## src/rtl/hazard_pkg.sv

```systemverilog
// Shared definitions for the hazard controller and the EX-stage forwarding unit.
// State encoding, forward-select constants and the x0-aware register match.
package hazard_pkg;

  typedef enum logic [1:0] {
    RUN      = 2'd0,
    LU_STALL = 2'd1,
    MEM_WAIT = 2'd2
  } state_t;

  localparam logic [1:0] FWD_REG = 2'b00;
  localparam logic [1:0] FWD_WB  = 2'b01;
  localparam logic [1:0] FWD_MEM = 2'b10;

  // x0 is hardwired to zero, so a write to it never creates a dependency.
  function automatic logic reg_match(input logic [4:0] rd, input logic [4:0] rs);
    return (rd != 5'd0) && (rd == rs);
  endfunction

endpackage

```

## src/rtl/hazard_ctrl.sv

```systemverilog
// Pipeline hazard controller: load-use bubbles, branch flush, memory-wait freeze
// and a free-running stall-cycle performance counter.
module hazard_ctrl
  import hazard_pkg::*;
#(
  parameter int LU_STALL_CYCLES = 1,
  parameter int CNT_W           = 32
) (
  input  logic             clk,
  input  logic             rst_n,
  input  logic             id_ex_memRead,
  input  logic [4:0]       id_ex_rd,
  input  logic [4:0]       if_id_rs1,
  input  logic [4:0]       if_id_rs2,
  input  logic             if_id_uses_rs2,
  input  logic             branch_taken,
  input  logic             ex_mem_memAccess,
  input  logic             dmem_ready,
  output logic             pc_write,
  output logic             if_id_write,
  output logic             if_id_flush,
  output logic             id_ex_bubble,
  output logic             pipe_freeze,
  output logic [CNT_W-1:0] stall_count
);

  localparam logic [2:0] LU_INIT = 3'(LU_STALL_CYCLES - 1);

  state_t     state, state_n;
  state_t     ret_state, ret_state_n;
  state_t     eff_state;
  logic [2:0] lu_cnt, lu_cnt_n;
  logic       mem_wait;
  logic       lu_haz;

  assign mem_wait = ex_mem_memAccess & ~dmem_ready;
  assign lu_haz   = id_ex_memRead &
                    (reg_match(id_ex_rd, if_id_rs1) |
                     (if_id_uses_rs2 & reg_match(id_ex_rd, if_id_rs2)));

  // Leaving MEM_WAIT resumes the saved state and is evaluated in the same cycle.
  assign eff_state = (state == MEM_WAIT) ? ret_state : state;

  always_comb begin
    // NOTE: every output of this block gets a default first so no path infers a latch.
    pc_write     = 1'b1;
    if_id_write  = 1'b1;
    if_id_flush  = 1'b0;
    id_ex_bubble = 1'b0;
    pipe_freeze  = 1'b0;
    state_n      = eff_state;
    ret_state_n  = ret_state;
    lu_cnt_n     = lu_cnt;

    if (!rst_n) begin
      pc_write     = 1'b0;
      if_id_write  = 1'b0;
      if_id_flush  = 1'b1;
      id_ex_bubble = 1'b1;
      state_n      = RUN;
    end else if (mem_wait) begin
      // A pending branch stays in EX because EX/MEM is frozen; it is taken on release.
      pc_write    = 1'b0;
      if_id_write = 1'b0;
      pipe_freeze = 1'b1;
      state_n     = MEM_WAIT;
      ret_state_n = eff_state;
    end else if (branch_taken) begin
      if_id_flush  = 1'b1;
      id_ex_bubble = 1'b1;
      state_n      = RUN;
      lu_cnt_n     = 3'd0;
    end else if (eff_state == LU_STALL) begin
      pc_write     = 1'b0;
      if_id_write  = 1'b0;
      id_ex_bubble = 1'b1;
      if (lu_cnt <= 3'd1) begin
        state_n  = RUN;
        lu_cnt_n = 3'd0;
      end else begin
        state_n  = LU_STALL;
        lu_cnt_n = lu_cnt - 3'd1;
      end
    end else if (lu_haz) begin
      pc_write     = 1'b0;
      if_id_write  = 1'b0;
      id_ex_bubble = 1'b1;
      if (LU_STALL_CYCLES > 1) begin
        state_n  = LU_STALL;
        lu_cnt_n = LU_INIT;
      end else begin
        state_n  = RUN;
      end
    end
  end

  always_ff @(posedge clk) begin
    // NOTE: sequential state uses non-blocking assignments so all registers update together.
    if (!rst_n) begin
      state       <= RUN;
      ret_state   <= RUN;
      lu_cnt      <= 3'd0;
      stall_count <= '0;
    end else begin
      state     <= state_n;
      ret_state <= ret_state_n;
      lu_cnt    <= lu_cnt_n;
      if (!pc_write)
        stall_count <= stall_count + CNT_W'(1);
    end
  end

endmodule

```

## config.mk

```make
export PLATFORM = ihp-sg13g2
export DESIGN_NAME = hazard_ctrl
export DESIGN_NICKNAME = d
export VERILOG_FILES = /design/src/rtl/hazard_pkg.sv /design/src/rtl/hazard_ctrl.sv
export SDC_FILE = /design/constraint.sdc
export NUM_CORES = 1
export LEC_CHECK = 0
export ABC_AREA = 0
export BUFFER_PORTS_ARGS = -buffer_cell sg13g2_buf_2
export CORE_ASPECT_RATIO = 0.75
export CORE_MARGIN = 18
export CORE_UTILIZATION = 51
export CTS_BUF_LIST = sg13g2_buf_16
export DETAILED_ROUTE_END_ITERATION = 6
export PLACE_DENSITY = 0.75
export SKIP_CTS_REPAIR_TIMING = 1
export SYNTH_ARGS = -nofsm -noshare
export SYNTH_HDL_FRONTEND = slang
export SYNTH_SLANG_ARGS = --single-unit
```

## constraint.sdc

```tcl
create_clock -name clk -period 2.85 [get_ports clk]
set_input_delay 0 -clock clk [delete_from_list [all_inputs] [get_ports clk]]
set_output_delay 0 -clock clk [all_outputs]
set_load 0.05 [all_outputs]
```

==> impl_results.md <==
* Post-synth cell types at 32
* Crit path capture type: flop
* Hold WC Path Type: in -> reg
* Final RePlAce weighted congestion at 0.556
* Metal4 WL at 267 um
* First-pass DRT Iterations at 4
* Area growth syn-to-layout at 23.8%
* Max-Cap Viols at 0
* DP Cell Count at 388
* Hold Violations, Final at 0
* Sequential fraction of the synthesis area at 41.8%
* Drt via density at 5.56
* Synthesized area at 0.00457 mm^2
* Clk sinks at 39
* Most common library cells after synthesis: dfrbpq_1, nor2_1, and2_1, a21oi_1, mux2_1
* Synth Register Bits at 39
* Worst-path fanout max at 7
* Routed Antenna Nets at 0
* Relative slew margins at 88.0%
* Drt drc at 0
* Diodes inserted at 0
* I/O Buffers at 58
* Clock Latency Late Sink at 0.16 ns
* Leakage at 214 nW
* Top delay family on crit path: compound AO/OA/AOI/OAI gates
* Die W at 145 um
* Unrepaired setup endpoints after global routing: no
* Initial antenna violation count at 0
* CTS max path bufs at 2
* Root Buffer: buf_16
* Die area at 0.0172 mm^2
* Kind of critical path: reg -> reg
* Yosys warning count at 1
* Status: complete, no violations
* Dominant cell type by area after synthesis: dfrbpq_1
* Rows at 21
* Core footprint at 0.00865 mm^2
* Crit start category: flop
* Gate Count Post-Synth at 295
* # Taps at 0
* Gr ovfl total at 0
* Drt wl/cell at 21.4 um
* Post-Layout Cell Count at 398
* Period utilization at 56.0%
* Clk slew on worst S/H paths at 0.02 ns
* Final setup fails at 0
* Most used DFF post-synth: dfrbpq_1
* Htree depth at 3
* WP data required at 2.89 ns
* Slew @ Worst Pin at 0.301 ns
* Max Clock Skew at 0.00488 ns
* PwrDens at 259 mW/mm^2
* Pins over their fanout limit at 0
* Crit path max-delay cell type: o21ai_1
* Share of the synthesized area in the top cell type at 41.8%
* CP max stage delay at 0.24 ns
* Starting DRC count in detailed routing at 85
* GRT Resource Usage Total at 7.16%
* Fmax achieved at 627 MHz
* Largest net degree at the start of global routing at 9
* CP bufs+invs at 1
* Metal3 WL at 3830 um
* Total number of vias at 2214
* Top Ports at 59
* Cells along the critical path: or2_1 > o21ai_1 > a21o_2 > nand4_1 > buf_1 > a21oi_1 > mux2_1
* Fin Setup TNS at 0 ns
* Final Slew Violations at 0
* Worst VDD drop at 3.10 mV
* First-pass GRT wire length at 14000 um
* Final min period at 1.59 ns
* Starting Density at 52.9%
* Total wire length at 8520 um
* Share of post-route cells with drive strength above 1 at 19.3%
* CP arrival at 1.64 ns
* Ranking of synthesized cells by area: dfrbpq_1, mux2_1, nor2_1
* CTS tree: done
* Fin nets at 421
* DP HPWL at 6870 um
* Synthesized area per cell at 15.5 um^2
* Vias in the first global route at 2271
* Die height at 118 um
* CTS buffer count at 9
* WL Metal2 at 4430 um
==> worst min-delay path, cell delays in order <==
cell	delay (ns)
buf_2	0.06
nor2b_1	0.05
nand2_1	0.05
a21oi_1	0.05
==> stage by stage <==
stage | setup WS (ns) | power (mW) | area, um^2 | util, % | hold WS [ns]
after floorplan | 1.32 | 0.804 | 4850 | - | 0.160
after global placement | 1.32 | 0.830 | 5250 | 60.7 | 0.254
after detailed placement | 1.28 | 0.832 | 5250 | 60.7 | 0.253
after CTS | 1.28 | 1.47 | 5660 | 65.5 | 0.0839
after global routing | 1.14 | 1.50 | 5660 | 65.5 | 0.107
final | 1.26 | 1.46 | 5660 | 65.5 | 0.0933
==> cell usage in the layout (no fill, tap or decap), drive strengths merged, types with 9 or more instances in the layout <==
master	netlist	layout
nor2	39	39
buf	18	82
a21oi	35	35
inv	14	15
mux2	26	26
o21ai	11	11
xor2	9	9
and2	31	31
dfrbpq	39	39
nand2	18	18
nand3	14	14
tiehi	1	39
==> final timing paths <==
| kind | startpoint | to | slack, ns | depth (start not counted) |
|---|---|---|---|---|
| worst max-delay path | state[0]$_SDFF_PP0_ | stall_count[20]$_SDFFE_PN0N_ | 1.26 | 7 |
| worst min-delay path | dmem_ready | ret_state[0]$_SDFFE_PN0P_ | 0.09 | 4 |
| worst max register to register | state[0]$_SDFF_PP0_ | stall_count[20]$_SDFFE_PN0N_ | 1.26 | 7 |
| worst min register to register | stall_count[0]$_SDFFE_PN0N_ | stall_count[0]$_SDFFE_PN0N_ | 0.31 | 2 |
==> cells by family after synthesis <==
| group | count (synthesis) | share of synthesized area [%] |
|---|---|---|
| buf+inv | 32 | 6.82 |
| flops | 39 | 41.8 |
| simple gates | 134 | 25.8 |
| xor+xnor | 10 | 3.17 |
| other cells | 1 | 0.159 |
| mux | 26 | 10.3 |
| compound gates | 53 | 11.9 |
==> power breakdown <==
group	internal, mW	switching, mW
registers	0.747	0.00214
logic	0.0267	0.0512
clock network	0.459	0.179
total	1.23	0.232
==> layer usage <==
metal / vias up / track usage [%] / part of all wire [%]
Metal1: 1206 / - / -
Metal2: 938 / 17.5 / 52
Metal3: 70 / 11.8 / 45
Metal4: 0 / 0.0823 / 3.1
Metal5: - / 0 / 0
==> registers in the layout, summed over array words and instances (netlist names) <==
name / count
stall_count: 32
lu_cnt: 3
ret_state: 2
state: 2
==> final cells by class <==
| cell class | instances | area (um^2) |
|---|---|---|
| sequential | 39 | 1910 |
| tie | 39 | 283 |
| multi-input combinational | 223 | 2340 |
| clock inverter | 1 | 5.44 |
| inverter | 14 | 76.2 |
| clock buffer | 9 | 408 |
| timing repair buffer | 73 | 635 |
| fill | 468 | 2990 |
No activity file was read; power rests on OpenSTA's default activity.
